[src/rtl/memory_mapped_regs.sv]
// Host-visible configuration/status register bank for the TS QoS channel selector.
// Policy fields drive straight from flops; COMMIT validates the priority order and pulses valid_config.
module memory_mapped_regs #(
  parameter logic [19:0] RESET_TIMER_DEFAULT = 20'd1000,
  parameter logic [7:0]  PRIORITY_DEFAULT    = 8'hE4
) (
  input  logic        clk,
  input  logic        rst,
  input  logic        mm_write_en,
  input  logic        mm_read_en,
  input  logic [7:0]  mm_addr,
  input  logic [31:0] mm_wdata,
  output logic [31:0] mm_rdata,
  output logic        fallback_enable,
  output logic        manual_enable,
  output logic [1:0]  manual_channel,
  output logic [7:0]  channel_priority,
  output logic [19:0] reset_timer,
  output logic        valid_config,
  input  logic [1:0]  active_channel,
  input  logic [3:0]  signal_present,
  input  logic [7:0]  error_count_ch0,
  input  logic [7:0]  error_count_ch1,
  input  logic [7:0]  error_count_ch2,
  input  logic [7:0]  error_count_ch3
);
  localparam int NUM_CH = 4;
  localparam int CH_W   = 2;

  localparam logic [5:0] A_CONTROL  = 6'h00;
  localparam logic [5:0] A_PRIORITY = 6'h01;
  localparam logic [5:0] A_TIMER    = 6'h02;
  localparam logic [5:0] A_COMMIT   = 6'h03;
  localparam logic [5:0] A_STATUS   = 6'h04;
  localparam logic [5:0] A_ERRCNT   = 6'h05;

  typedef struct packed {
    logic        wr;
    logic        rd;
    logic [5:0]  idx;
    logic [31:0] wdata;
  } mm_req_t;

  mm_req_t                         req;
  logic [3:0]                      ctrl_q;
  logic [NUM_CH-1:0][CH_W-1:0]     prio_q;
  logic [19:0]                     timer_q;
  logic                            cfg_err_q;
  logic [NUM_CH-1:0][7:0]          err_cnt;
  logic [NUM_CH-1:0][NUM_CH-1:0]   prio_onehot;
  logic [NUM_CH-1:0]               prio_seen;
  logic                            prio_ok;
  logic                            commit_req;
  logic [31:0]                     rd_val;
  logic                            unused_ok;

  assign req = '{wr: mm_write_en, rd: mm_read_en, idx: mm_addr[7:2], wdata: mm_wdata};
  assign err_cnt = {error_count_ch3, error_count_ch2, error_count_ch1, error_count_ch0};
  assign unused_ok = ^{mm_addr[1:0], req.wdata[31:20]};

  assign fallback_enable  = ctrl_q[0];
  assign manual_enable    = ctrl_q[1];
  assign manual_channel   = ctrl_q[3:2];
  assign channel_priority = prio_q;
  assign reset_timer      = timer_q;

  // Four ids are pairwise distinct exactly when their one-hot decodes cover every channel.
  for (genvar g = 0; g < NUM_CH; g++) begin : g_prio_dec
    assign prio_onehot[g] = {{(NUM_CH-1){1'b0}}, 1'b1} << prio_q[g];
  end

  always_comb begin
    prio_seen = '0;
    for (int i = 0; i < NUM_CH; i++) prio_seen = prio_seen | prio_onehot[i];
    prio_ok = &prio_seen;
  end

  assign commit_req = req.wr && (req.idx == A_COMMIT) && req.wdata[0];

  // Read mux sees pre-write register values, so a same-cycle write is not visible.
  always_comb begin
    rd_val = '0;
    case (req.idx)
      A_CONTROL:  rd_val[3:0]  = ctrl_q;
      A_PRIORITY: rd_val[7:0]  = prio_q;
      A_TIMER:    rd_val[19:0] = timer_q;
      A_STATUS: begin
        rd_val[1:0] = active_channel;
        rd_val[7:4] = signal_present;
        rd_val[8]   = cfg_err_q;
      end
      A_ERRCNT:   rd_val = err_cnt;
      default:    rd_val = '0;
    endcase
  end

  always_ff @(posedge clk) begin
    if (rst) begin
      ctrl_q       <= '0;
      prio_q       <= PRIORITY_DEFAULT;
      timer_q      <= RESET_TIMER_DEFAULT;
      cfg_err_q    <= 1'b0;
      valid_config <= 1'b0;
      mm_rdata     <= '0;
    end else begin
      valid_config <= 1'b0;
      if (req.wr) begin
        case (req.idx)
          A_CONTROL:  ctrl_q  <= req.wdata[3:0];
          A_PRIORITY: prio_q  <= req.wdata[7:0];
          A_TIMER:    timer_q <= req.wdata[19:0];
          default: ;
        endcase
      end
      if (commit_req) begin
        valid_config <= prio_ok;
        cfg_err_q    <= !prio_ok;
      end
      mm_rdata <= req.rd ? rd_val : 32'h0;
    end
  end
endmodule

[config.mk]
export PLATFORM = ihp-sg13g2
export DESIGN_NAME = memory_mapped_regs
export DESIGN_NICKNAME = d
export VERILOG_FILES = /design/src/rtl/memory_mapped_regs.sv
export SDC_FILE = /design/constraint.sdc
export NUM_CORES = 1
export LEC_CHECK = 0
export BUFFER_PORTS_ARGS = -buffer_cell sg13g2_buf_4
export CAP_MARGIN = 15
export CORE_MARGIN = 22
export CORE_UTILIZATION = 44
export CTS_BUF_LIST = sg13g2_buf_8 sg13g2_buf_16
export CTS_CLUSTER_DIAMETER = 150
export DETAILED_ROUTE_END_ITERATION = 6
export GPL_ROUTABILITY_DRIVEN = 1
export PLACE_DENSITY = 0.77
export SETUP_SLACK_MARGIN = 0.05
export SKIP_CTS_REPAIR_TIMING = 1
export SYNTH_ARGS = -nofsm -noshare
export SYNTH_HDL_FRONTEND = slang
export SYNTH_SLANG_ARGS = --single-unit
[constraint.sdc]
create_clock -name clk -period 0.88 [get_ports clk]
set_input_delay 0 -clock clk [delete_from_list [all_inputs] [get_ports clk]]
set_output_delay 0 -clock clk [all_outputs]
set_load 0.02 [all_outputs]
==> results of run 1 <==
[layout make-up]
class	count	share of cell area, %
clock buffer	17	7.63
clock inverter	15	0.831
inverter	10	0.554
multi-input combinational	198	20.9
sequential	66	33.0
tie	66	4.88
timing repair buffer	228	32.1
[state kept, by name (all words and copies together), names as in the netlist]
signal	cells
valid_config	1
mm_rdata	32
ctrl_q	4
reset_timer	20
cfg_err_q	1
channel_priority	8
[layer usage]
| layer | routed length, um | GRT usage [%] | up-vias |
|---|---|---|---|
| Metal5 | 13 | 0 | - |
| Metal4 | 784 | 0 | 4 |
| Metal3 | 6600 | 12.3 | 120 |
| Metal2 | 9430 | 21.8 | 1463 |
| Metal1 | - | - | 1592 |
[critical path, stage by stage, from the launching register on]
cell,delay [ns]
dfrbpq_2,0.21
nor2b_2,0.13
nor3_1,0.06
or4_1,0.23
and2_1,0.09
a21o_1,0.12
[per-stage QoR]
step	TNS, ns	util (%)
after global placement	-4.11	67.0
after global routing	-0.388	80.4
after detailed placement	-6.27	67.0
after CTS	-0.0773	73.8
final	-0.120	80.4
after floorplan	-0.156	-
[power breakdown]
group	total [mW]	switching (mW)	internal [mW]
clock	3.91	1.14	2.77
combinational	0.510	0.192	0.318
sequential	4.02	0.00452	4.01
total	8.43	1.34	7.10
[layout by cell type (no fill, tap or decap), types with 5 or more instances in the layout]
cell type,count
nand3_1,5
or2_1,10
buf_4,136
buf_2,9
buf_16,17
dfrbpq_1,60
inv_1,25
and2_1,17
dfrbpq_2,6
nor2_1,22
a21oi_1,22
nand2_1,40
tiehi,66
buf_1,33
mux2_1,19
a22oi_1,25
dlygate4sd3_1,47
nor2b_1,9
[cells by family after synthesis]
| group | synth area share (%) |
|---|---|
| compound gates | 9.48 |
| other cells | 0.132 |
| buf+inv | 4.47 |
| simple gates | 19.3 |
| flops | 58.9 |
| mux | 7.67 |
[how the worst min path moves through the flow]
| stage | start | endpoint | cells after the start |
|---|---|---|---|
| 3_5_place_dp | error_count_ch2[5] | mm_rdata[21] | 2 |
| 3_3_place_gp | error_count_ch3[3] | mm_rdata[27] | 2 |
| 5_1_grt | mm_read_en | mm_rdata[7] | 4 |
| 2_1_floorplan | error_count_ch2[4] | mm_rdata[20] | 1 |
| 6_report | mm_read_en | mm_rdata[7] | 4 |
| 4_1_cts | error_count_ch2[5] | mm_rdata[21] | 2 |
==> summary.md, run 1 <==
| Metric | Value |
|---|---|
| Outcome | `finished with violations` |
| Failing checks | `max-fanout violations, negative setup slack` |
| R2r setup slk | `-0.07 ns` |
| TritonCTS clock tree | `done` |
| Drt wl/cell | `28.0 um` |
| Crit path max fanout | `4` |
| Final WL | `16.8 mm` |
| Setup WS pre-CTS | `-0.202 ns` |
| Die area | `24200 sq um` |
| Register area share after synthesis | `58.9%` |
| Synth Instances | `295` |
| Overall Power | `8.43 mW` |
| Post-route cell area | `9820 sq um` |
| Least-Margin Pin Slew | `0.179 ns` |
| Crit path launch type | `register` |
| Worst setup endpoint | `cfg_err_q` |
| Clock Skew | `0.0119 ns` |
| Fill count | `440` |
| Final Slew Violations | `0` |
| Remaining DRCs | `0` |
| Routed Antenna Nets | `0` |
| Unique cell type count in the Yosys netlist | `29` |
| Areal power density over the cells | `859 nW/um^2` |
| Post-synthesis cell area | `5490 sq um` |
| Via count | `3179` |
| Initial Utilization | `44.9%` |
| GPL Wtd Cong | `0.564` |
| First-pass GRT wire length | `21.3 mm` |
| Max-fanout violation count | `1` |
| Register area | `3240 sq um` |
| RSZ-0062 raised after global routing | `yes` |
| # nets final | `669` |
| # Taps | `0` |
| Main synth FF type | `dfrbpq_1` |
| Worst R2R Path Depth | `5` |
| Synth Register Bits | `66` |
| Row cnt | `29` |
| Pin count of the biggest net entering global routing | `17` |
| Fin cells | `600` |
| P_leak | `257 nW` |
| Most frequent cell after synthesis | `dfrbpq_1` |
| Clock root cell | `buf_8` |
| Ant. Diodes | `0` |
| Worst Hold Class | `in2reg` |
| Peak supply drop | `18.8 mV` |
| CTS H-tree lvls | `4` |
| P&R area growth vs syn | `79.0%` |
| Vias in the first global route | `2980` |
| Synth area leader | `dfrbpq_1` |
| Placed cells | `521` |
| Syn Area/Cell | `18.6 sq um` |
| R2r endpoint | `cfg_err_q` |
| Setup CP Type | `reg2reg` |
| I/O pin cnt | `147` |
| Final hold viol count | `0` |
| Initial antenna violation count | `0` |
| Drt initial violations | `174` |
| CTS sink cnt | `66` |
| DR pass1 iterations | `4` |
| Post-synth top area share | `58.9%` |
| Vias per std cell | `5.30` |
| Worst skew pair latency | `0.30 ns` |
| Port-buffer cells | `132` |
| Placed cell areas | `8170 sq um` |
| CTS Buffer Depth | `2` |
| Max frequency | `1050 MHz` |
| GR Overflow Total | `0` |
| Crit Reg-Reg Startpoint | `channel_priority[7]` |
| Final min period | `0.949 ns` |
| Tot GR Track Use | `8.24%` |
| Arr. time, crit path | `1.13 ns` |
| Fin crit share | `108%` |
| CP Capture Type | `register` |
| Die extent in x | `156 um` |
| Synth cell count leaders | `66 x dfrbpq_1, 40 x nand2_1, 25 x a22oi_1` |
| TritonCTS buffer count | `17` |
| Hold Slack | `0.0262 ns` |
| Relative slew slack | `92.9%` |
| Crit path launch | `channel_priority[7]` |
| Multi-input logic area | `2060 sq um` |
| Slack of the critical path | `-0.0689 ns` |
| Placeable Area | `12200 sq um` |
| Number of warnings issued by yosys | `1` |
| CP Data Required Time | `1.06 ns` |
| Max cap viols | `0` |
| Final setup fails | `3` |
| Top cells by area, synth | `dfrbpq_1 59%, mux2_1 6.3%, nand2_1 5.3%` |
| Die Height | `156 um` |
| Fraction of final layout cells with drive strength greater than 1 | `30.5%` |
| Worst-path clk slew | `0.03 ns` |
| Final HPWL DP | `12.1 mm` |
(Power assumes the default switching activity.)
==> inputs of run 2 (changes only) <==
==> constraint.sdc (replaced) <==
create_clock -name clk -period 0.88 [get_ports clk]
set_input_delay 0.22 -clock clk [delete_from_list [all_inputs] [get_ports clk]]
set_output_delay 0.22 -clock clk [all_outputs]
set_load 0.02 [all_outputs]
==> run 2 against run 1 <==
The run still ends with max-fanout violations, negative setup slack unresolved. Die area stayed put. Combinational power fell by 11%. Design area increased by 8.7%. Critical path type unchanged.
==> summary.md, run 2 (synthesis results as in run 1) <==
| Metric | Value |
|---|---|
| Outcome | `finished with violations` |
| Failing checks | `max-fanout violations, negative setup slack` |
| Final WL | `19.9 mm (+18%)` |
| Placed cells | `536 (+2.9%)` |
| Drt wl/cell | `32.2 um (+15%)` |
| Slowest stage delay, CP | `0.23 ns (about the same)` |
| Commonest non-fill, non-tap cell in the layout | `buf_4` |
| Crit Reg-Reg Startpoint | `channel_priority[6]` |
| Die area | `24200 sq um (unchanged)` |
| Crit path launch type | `register` |
| Initial antenna violation count | `0 (unchanged)` |
| # nets final | `687 (+2.7%)` |
| Max-fanout violation count | `1 (unchanged)` |
| Fin Setup TNS | `-3.83 ns (-3.71 ns)` |
| Port-buffer cells | `132 (unchanged)` |
| Final hold viol count | `0 (unchanged)` |
| Fin crit share | `125% (+17 points)` |
| Routed Antenna Nets | `0 (unchanged)` |
| Switch share | `16.7% (+0.81 points)` |
| I/O pin cnt | `147 (unchanged)` |
| Most flops, register | `mm_rdata` |
| Hold Crit Start | `error_count_ch3[6]` |
| Slack of the critical path | `-0.216 ns (-0.147 ns)` |
| Tot GR Track Use | `8.63% (+0.39 points)` |
| Areal power density over the cells | `791 nW/um^2 (-7.9%)` |
| Combinational share of power | `5.4% (-0.6 points)` |
| WL Metal3 | `7.07 mm (+7.2%)` |
| GR Overflow Total | `0 (unchanged)` |
| Worst-path clk slew | `0.03 ns (about the same)` |
| Die Height | `156 um (unchanged)` |
| RSZ-0062 raised after global routing | `yes` |
| Clock network power share | `46.9% (+0.6 points)` |
| Int Power | `7.04 mW (-0.85%)` |
| Peak supply drop | `12.0 mV (-36%)` |
| Remaining DRCs | `0 (unchanged)` |
| Arr. time, crit path | `1.28 ns (+0.15 ns)` |
| Placeable Area | `12200 sq um (unchanged)` |
| Crit path launch | `channel_priority[6]` |
| CTS H-tree lvls | `4 (unchanged)` |
| Hold path cells | `2 (-2)` |
| NetSw | `1.41 mW (+5.2%)` |
| Largest register FFs | `32 (unchanged)` |
| DR pass1 iterations | `4 (unchanged)` |
| Clock Skew | `0.00448 ns (-0.00739 ns)` |
| Placed cell areas | `8390 sq um (+2.7%)` |
| Least-Margin Pin Slew | `0.257 ns (+0.0783 ns)` |
| Via count | `3552 (+12%)` |
| Slowest stage cell, crit path | `dfrbpq_2` |
| Fin cells | `618 (+3.0%)` |
| CP Data Required Time | `1.06 ns (about the same)` |
| TritonCTS clock tree | `done` |
| Final Slew Violations | `0 (unchanged)` |
| Setup CP Type | `reg2reg` |
| Wl on Metal2 | `11.2 mm (+19%)` |
| Vias in the first global route | `2980 (unchanged)` |
| Crit path max fanout | `5 (+1)` |
| CTS Buffer Depth | `2 (unchanged)` |
| P_leak | `241 nW (-5.9%)` |
| GPL Wtd Cong | `0.540 (-4.3%)` |
| Pin count of the biggest net entering global routing | `17 (unchanged)` |
| Final setup fails | `69 (+66)` |
| Metal4 wire len | `1.62 mm (+110%)` |
| Worst skew pair latency | `0.29 ns (about the same)` |
| Vias per std cell | `5.75 (+8.5%)` |
| Die extent in x | `156 um (unchanged)` |
| Post-route cell area | `10700 sq um (+8.7%)` |
| Ant. Diodes | `0 (unchanged)` |
| # Taps | `0 (unchanged)` |
| Initial Utilization | `44.9% (unchanged)` |
| Final min period | `1.10 ns (+0.147 ns)` |
| Fraction of final layout cells with drive strength greater than 1 | `47.4% (+17 points)` |
| Final HPWL DP | `12.4 mm (+1.9%)` |
| Drt initial violations | `267 (+53%)` |
| Clock root cell | `buf_8` |
| CP Capture Type | `register` |
| First-pass GRT wire length | `22.3 mm (+4.6%)` |
| Most frequent cells in the layout | `97 x buf_4, 71 x buf_1, 66 x tiehi, 55 x buf_8, 35 x dfrbpq_2` |
| P&R area growth vs syn | `94.6%` |
| TritonCTS buffer count | `17 (unchanged)` |
| CTS sink cnt | `66 (unchanged)` |
| Part of the power in registers | `47.7% (about the same)` |
| Worst Hold Class | `in2reg` |
| Worst R2R Path Depth | `5 (unchanged)` |
| Relative slew slack | `89.7% (-3.1 points)` |
| Overall Power | `8.44 mW (+0.11%)` |
| Row cnt | `29 (unchanged)` |
| Max frequency | `913 MHz (-13%)` |
| Max cap viols | `0 (unchanged)` |
| Cell Chain, Critical Path | `a22oi_1 -> and3_1 -> nor4_1 -> o21ai_1 -> a21o_1` |
==> run 2: changes by cell type in the layout (fill, tap and decap cells not counted), sizes merged <==
cell and change:
dlygate4sd3 -47, buf +65
==> run 2: per-layer routing <==
layer	share of wire [%]	up-vias	global-route usage (%)
Metal1	-	1630	-
Metal4	8.1	2	0.153
Metal5	0.025	-	0
Metal2	56	1696	24.6
Metal3	36	224	11.5
==> run 2: metrics by stage <==
stage | hold WS, ns | worst slack, ns | utilization, %
2_1_floorplan | 0.307 | -0.251 | -
3_3_place_gp | 0.310 | -0.331 | 68.7
3_5_place_dp | 0.309 | -0.368 | 68.7
4_1_cts | 0.0557 | -0.117 | 75.5
5_1_grt | 0.0612 | -0.228 | 87.5
6_report | 0.0813 | -0.216 | 87.5
==> run 2: area by class of cell <==
class,count,area [sq um]
tie cells,66,479
inverters,10,54.4
multi-input cells,198,2270
flip-flops and latches,66,3300
fillers,333,1530
clock inverters,15,81.6
clock buffers,17,749
repair buffers,246,3740
==> run 2: power groups by stage <==
stage	registers, mW	logic [mW]	clock network, mW
floorplan	4.06	0.142	0
global route	4.02	0.483	4.13
global placement	4.05	0.372	0
CTS	4.02	0.380	3.92
finish	4.03	0.456	3.96
detailed placement	4.05	0.377	0
==> run 2: worst paths after layout <==
kind	slack (ns)	to
worst min register to register	0.32	reset_timer[17]
worst min-delay path	0.08	mm_rdata[30]
worst max register to register	-0.22	cfg_err_q
worst max-delay path	-0.22	cfg_err_q
==> run 2: critical path, delay by kind of cell (launching register included) <==
family          cells  cell delay [ns]
compound gates      3             0.44
flops               1             0.23
simple gates        2             0.30
==> inputs of run 3 (changes only) <==
- CORE_UTILIZATION: 44 -> 35
- CTS_BUF_LIST: sg13g2_buf_8 sg13g2_buf_16 -> sg13g2_buf_16
- PLACE_DENSITY: 0.77 -> 0.63
==> run 3 against run 2 <==
The flow still finishes with violations (max-fanout violations, negative setup slack). Setup slack improved by 0.060 ns. Clock skew grew 0.0098 ns. Sequential cell count is the same. Worst hold slack better by 0.069 ns. First-iteration DRC count decreased by 40%. Maximum frequency is 5.8% higher. Count of clock-buffer cells in the layout unchanged. Core utilization fell by 22 points. Clock power barely moved. Die area up 18%. Sequential share of layout area is 2.3 points higher. Total power decreased by 0.46%. Critical endpoint is now reset_timer[8]. Highest routed layer is now Metal4.
==> summary.md, run 3 (synthesis results as in run 1) <==
| Metric | Value |
|---|---|
| Outcome | `finished with violations` |
| Crit Reg-Reg Startpoint | `channel_priority[7]` |
| Final min period | `1.04 ns (-0.0603 ns)` |
| CP Data Required Time | `0.98 ns (-0.08 ns)` |
| TritonCTS buffer count | `17 (unchanged)` |
| Crit path launch type | `primary input` |
| Fin crit share | `118% (-6.9 points)` |
| Final Slew Violations | `0 (unchanged)` |
| Setup CP Type | `in2reg` |
| R2r endpoint | `cfg_err_q` |
| Max cap viols | `0 (unchanged)` |
| Via count | `2857 (-20%)` |
| Drt wl/cell | `27.1 um (-16%)` |
| Slack of the critical path | `-0.155 ns (+0.0603 ns)` |
| Tot GR Track Use | `7.18% (-1.5 points)` |
| Hold Path End | `mm_rdata[30]` |
| Fraction of final layout cells with drive strength greater than 1 | `43.6% (-3.9 points)` |
| Slowest stage cell, crit path | `and3_2` |
| # Taps | `0 (unchanged)` |
| Failing checks | `max-fanout violations, negative setup slack` |
| GR Overflow Total | `0 (unchanged)` |
| P_leak | `429 nW (+78%)` |
| Most flops, register | `mm_rdata` |
| I/O pin cnt | `147 (unchanged)` |
| TritonCTS clock tree | `done` |
| Least-Margin Pin Slew | `0.235 ns (-0.0221 ns)` |
| Initial Utilization | `36.3% (-8.6 points)` |
| Die Height | `169 um (+8.7%)` |
| Hold Slack | `0.150 ns (+0.0687 ns)` |
| Worst Hold Class | `in2reg` |
| Final setup fails | `57 (-17%)` |
| Cell Chain, Critical Path | `buf_16 -> nor3_2 -> and3_2 -> and2_2 -> buf_1 -> mux2_1 -> or2_1` |
| Largest register FFs | `32 (unchanged)` |
| Fill count | `735 (+120%)` |
| Relative slew slack | `90.6% (+0.88 points)` |
| Slowest stage delay, CP | `0.20 ns (-0.03 ns)` |
| Clock root cell | `buf_16` |
| Final WL | `15.5 mm (-22%)` |
| Wl on Metal2 | `9.13 mm (-18%)` |
| Worst Path Buf+Inv | `2 (+2)` |
| Ant. Diodes | `0 (unchanged)` |
| Hold path cells | `2 (unchanged)` |
| Placeable Area | `15100 sq um (+24%)` |
| Vias per std cell | `4.98 (-13%)` |
| # nets final | `643 (-6.4%)` |
| Most frequent cells in the layout | `129 x buf_4, 66 x tiehi, 54 x dfrbpq_1, 32 x buf_1` |
| Final HPWL DP | `12.7 mm (+2.9%)` |
| CP Capture Type | `register` |
| Row cnt | `32 (+10%)` |
| Arr. time, crit path | `1.14 ns (-0.14 ns)` |
| Routed Antenna Nets | `0 (unchanged)` |
| Die area | `28600 sq um (+18%)` |
| CTS sink cnt | `66 (unchanged)` |
| Clock Skew | `0.0143 ns (+0.00982 ns)` |
| Crit path max fanout | `5 (unchanged)` |
| Worst skew pair latency | `0.22 ns (-0.07 ns)` |
| CTS Buffer Depth | `2 (unchanged)` |
| Final hold viol count | `0 (unchanged)` |
| Hold Crit Start | `error_count_ch3[6]` |
| CTS H-tree lvls | `4 (unchanged)` |
| Worst R2R Path Depth | `5 (unchanged)` |
| WL Metal3 | `6.30 mm (-11%)` |
| CP top delay family | `simple AND/OR/NAND/NOR gates` |
| Fin Setup TNS | `-2.82 ns (+1.01 ns)` |
| Vias in the first global route | `2900 (-2.7%)` |
| Max frequency | `966 MHz (+5.8%)` |
| Areal power density over the cells | `856 nW/um^2 (+8.3%)` |
| R2r setup slk | `-0.05 ns (+0.17 ns)` |
| Peak supply drop | `39.4 mV (+230%)` |
| First-pass GRT wire length | `22.0 mm (-1.4%)` |
| Commonest non-fill, non-tap cell in the layout | `buf_4` |
| Metal4 wire len | `111 um (-93%)` |
| GPL Wtd Cong | `0.530 (-1.9%)` |
| Drt initial violations | `161 (-40%)` |
| Remaining DRCs | `0 (unchanged)` |
| DR pass1 iterations | `4 (unchanged)` |
| Initial antenna violation count | `0 (unchanged)` |
| RSZ-0062 raised after global routing | `yes` |
| P&R area growth vs syn | `78.9%` |
| Die extent in x | `169 um (+8.7%)` |
| Max-fanout violation count | `1 (unchanged)` |
| Worst-path clk slew | `0.02 ns (about the same)` |
| Pin count of the biggest net entering global routing | `17 (unchanged)` |
| Port-buffer cells | `132 (unchanged)` |
==> run 3: changes by cell type in the layout (fill, tap and decap cells not counted), moves of 13 or more <==
cell	before	now
buf_1	71	32
buf_4	97	129
buf_8	55	21
dfrbpq_1	31	54
dfrbpq_2	35	12
nand2_1	8	21
nand2_2	33	20
==> run 3: worst reg2reg max path, stage delays in order, from the launching register on <==
cell      delay (ns)
dfrbpq_2        0.21
nor2b_2         0.13
nor3_2          0.05
or4_1           0.22
and2_1          0.08
a21o_1          0.11
==> run 3: layout make-up <==
cell class / instances / area [sq um] / area share [%]
flip-flops and latches: 66 / 3260 / 33.2
tie cells: 66 / 479 / 4.88
repair buffers: 202 / 2960 / 30.2
clock inverters: 15 / 81.6 / 0.832
multi-input cells: 198 / 2210 / 22.5
clock buffers: 17 / 771 / 7.86
inverters: 10 / 54.4 / 0.555
==> run 3: where the power goes <==
group / total [mW] / internal [mW] / switching [mW]
Sequential: 4.02 / 4.02 / 0.00466
Clock: 3.97 / 2.83 / 1.14
Combinational: 0.414 / 0.240 / 0.174
==> run 3: worst max path at each step <==
| stage | endpoint | from | cells after the start |
|---|---|---|---|
| floorplan | ctrl_q[0] | mm_addr[6] | 6 |
| global route | cfg_err_q | channel_priority[7] | 5 |
| CTS | reset_timer[10] | mm_addr[6] | 7 |
| detailed placement | reset_timer[17] | mm_addr[6] | 7 |
| finish | reset_timer[8] | mm_addr[6] | 7 |
| global placement | mm_rdata[11] | mm_addr[6] | 7 |
==> run 3: metrics by stage <==
| step | area, sq um | setup slack, ns | instances | utilization [%] | total power [mW] |
|---|---|---|---|---|---|
| finish | 9820 | -0.155 | 574 | 65.0 | 8.41 |
| global route | 9820 | -0.169 | 574 | 65.0 | 8.64 |
| CTS | 9190 | -0.147 | 563 | 60.9 | 8.43 |
| detailed placement | 8340 | -0.378 | 531 | 55.2 | 4.43 |
| global placement | 8340 | -0.374 | 531 | 55.2 | 4.43 |
| floorplan | 6280 | -0.251 | 360 | - | 4.20 |
==> run 3: per-layer routing <==
layer / share of wire (%) / up-vias / global-route usage [%]
Metal1: - / 1543 / -
Metal5: 0 / - / 0
Metal2: 59 / 1284 / 19.1
Metal3: 41 / 30 / 10.6
Metal4: 0.71 / 0 / 0
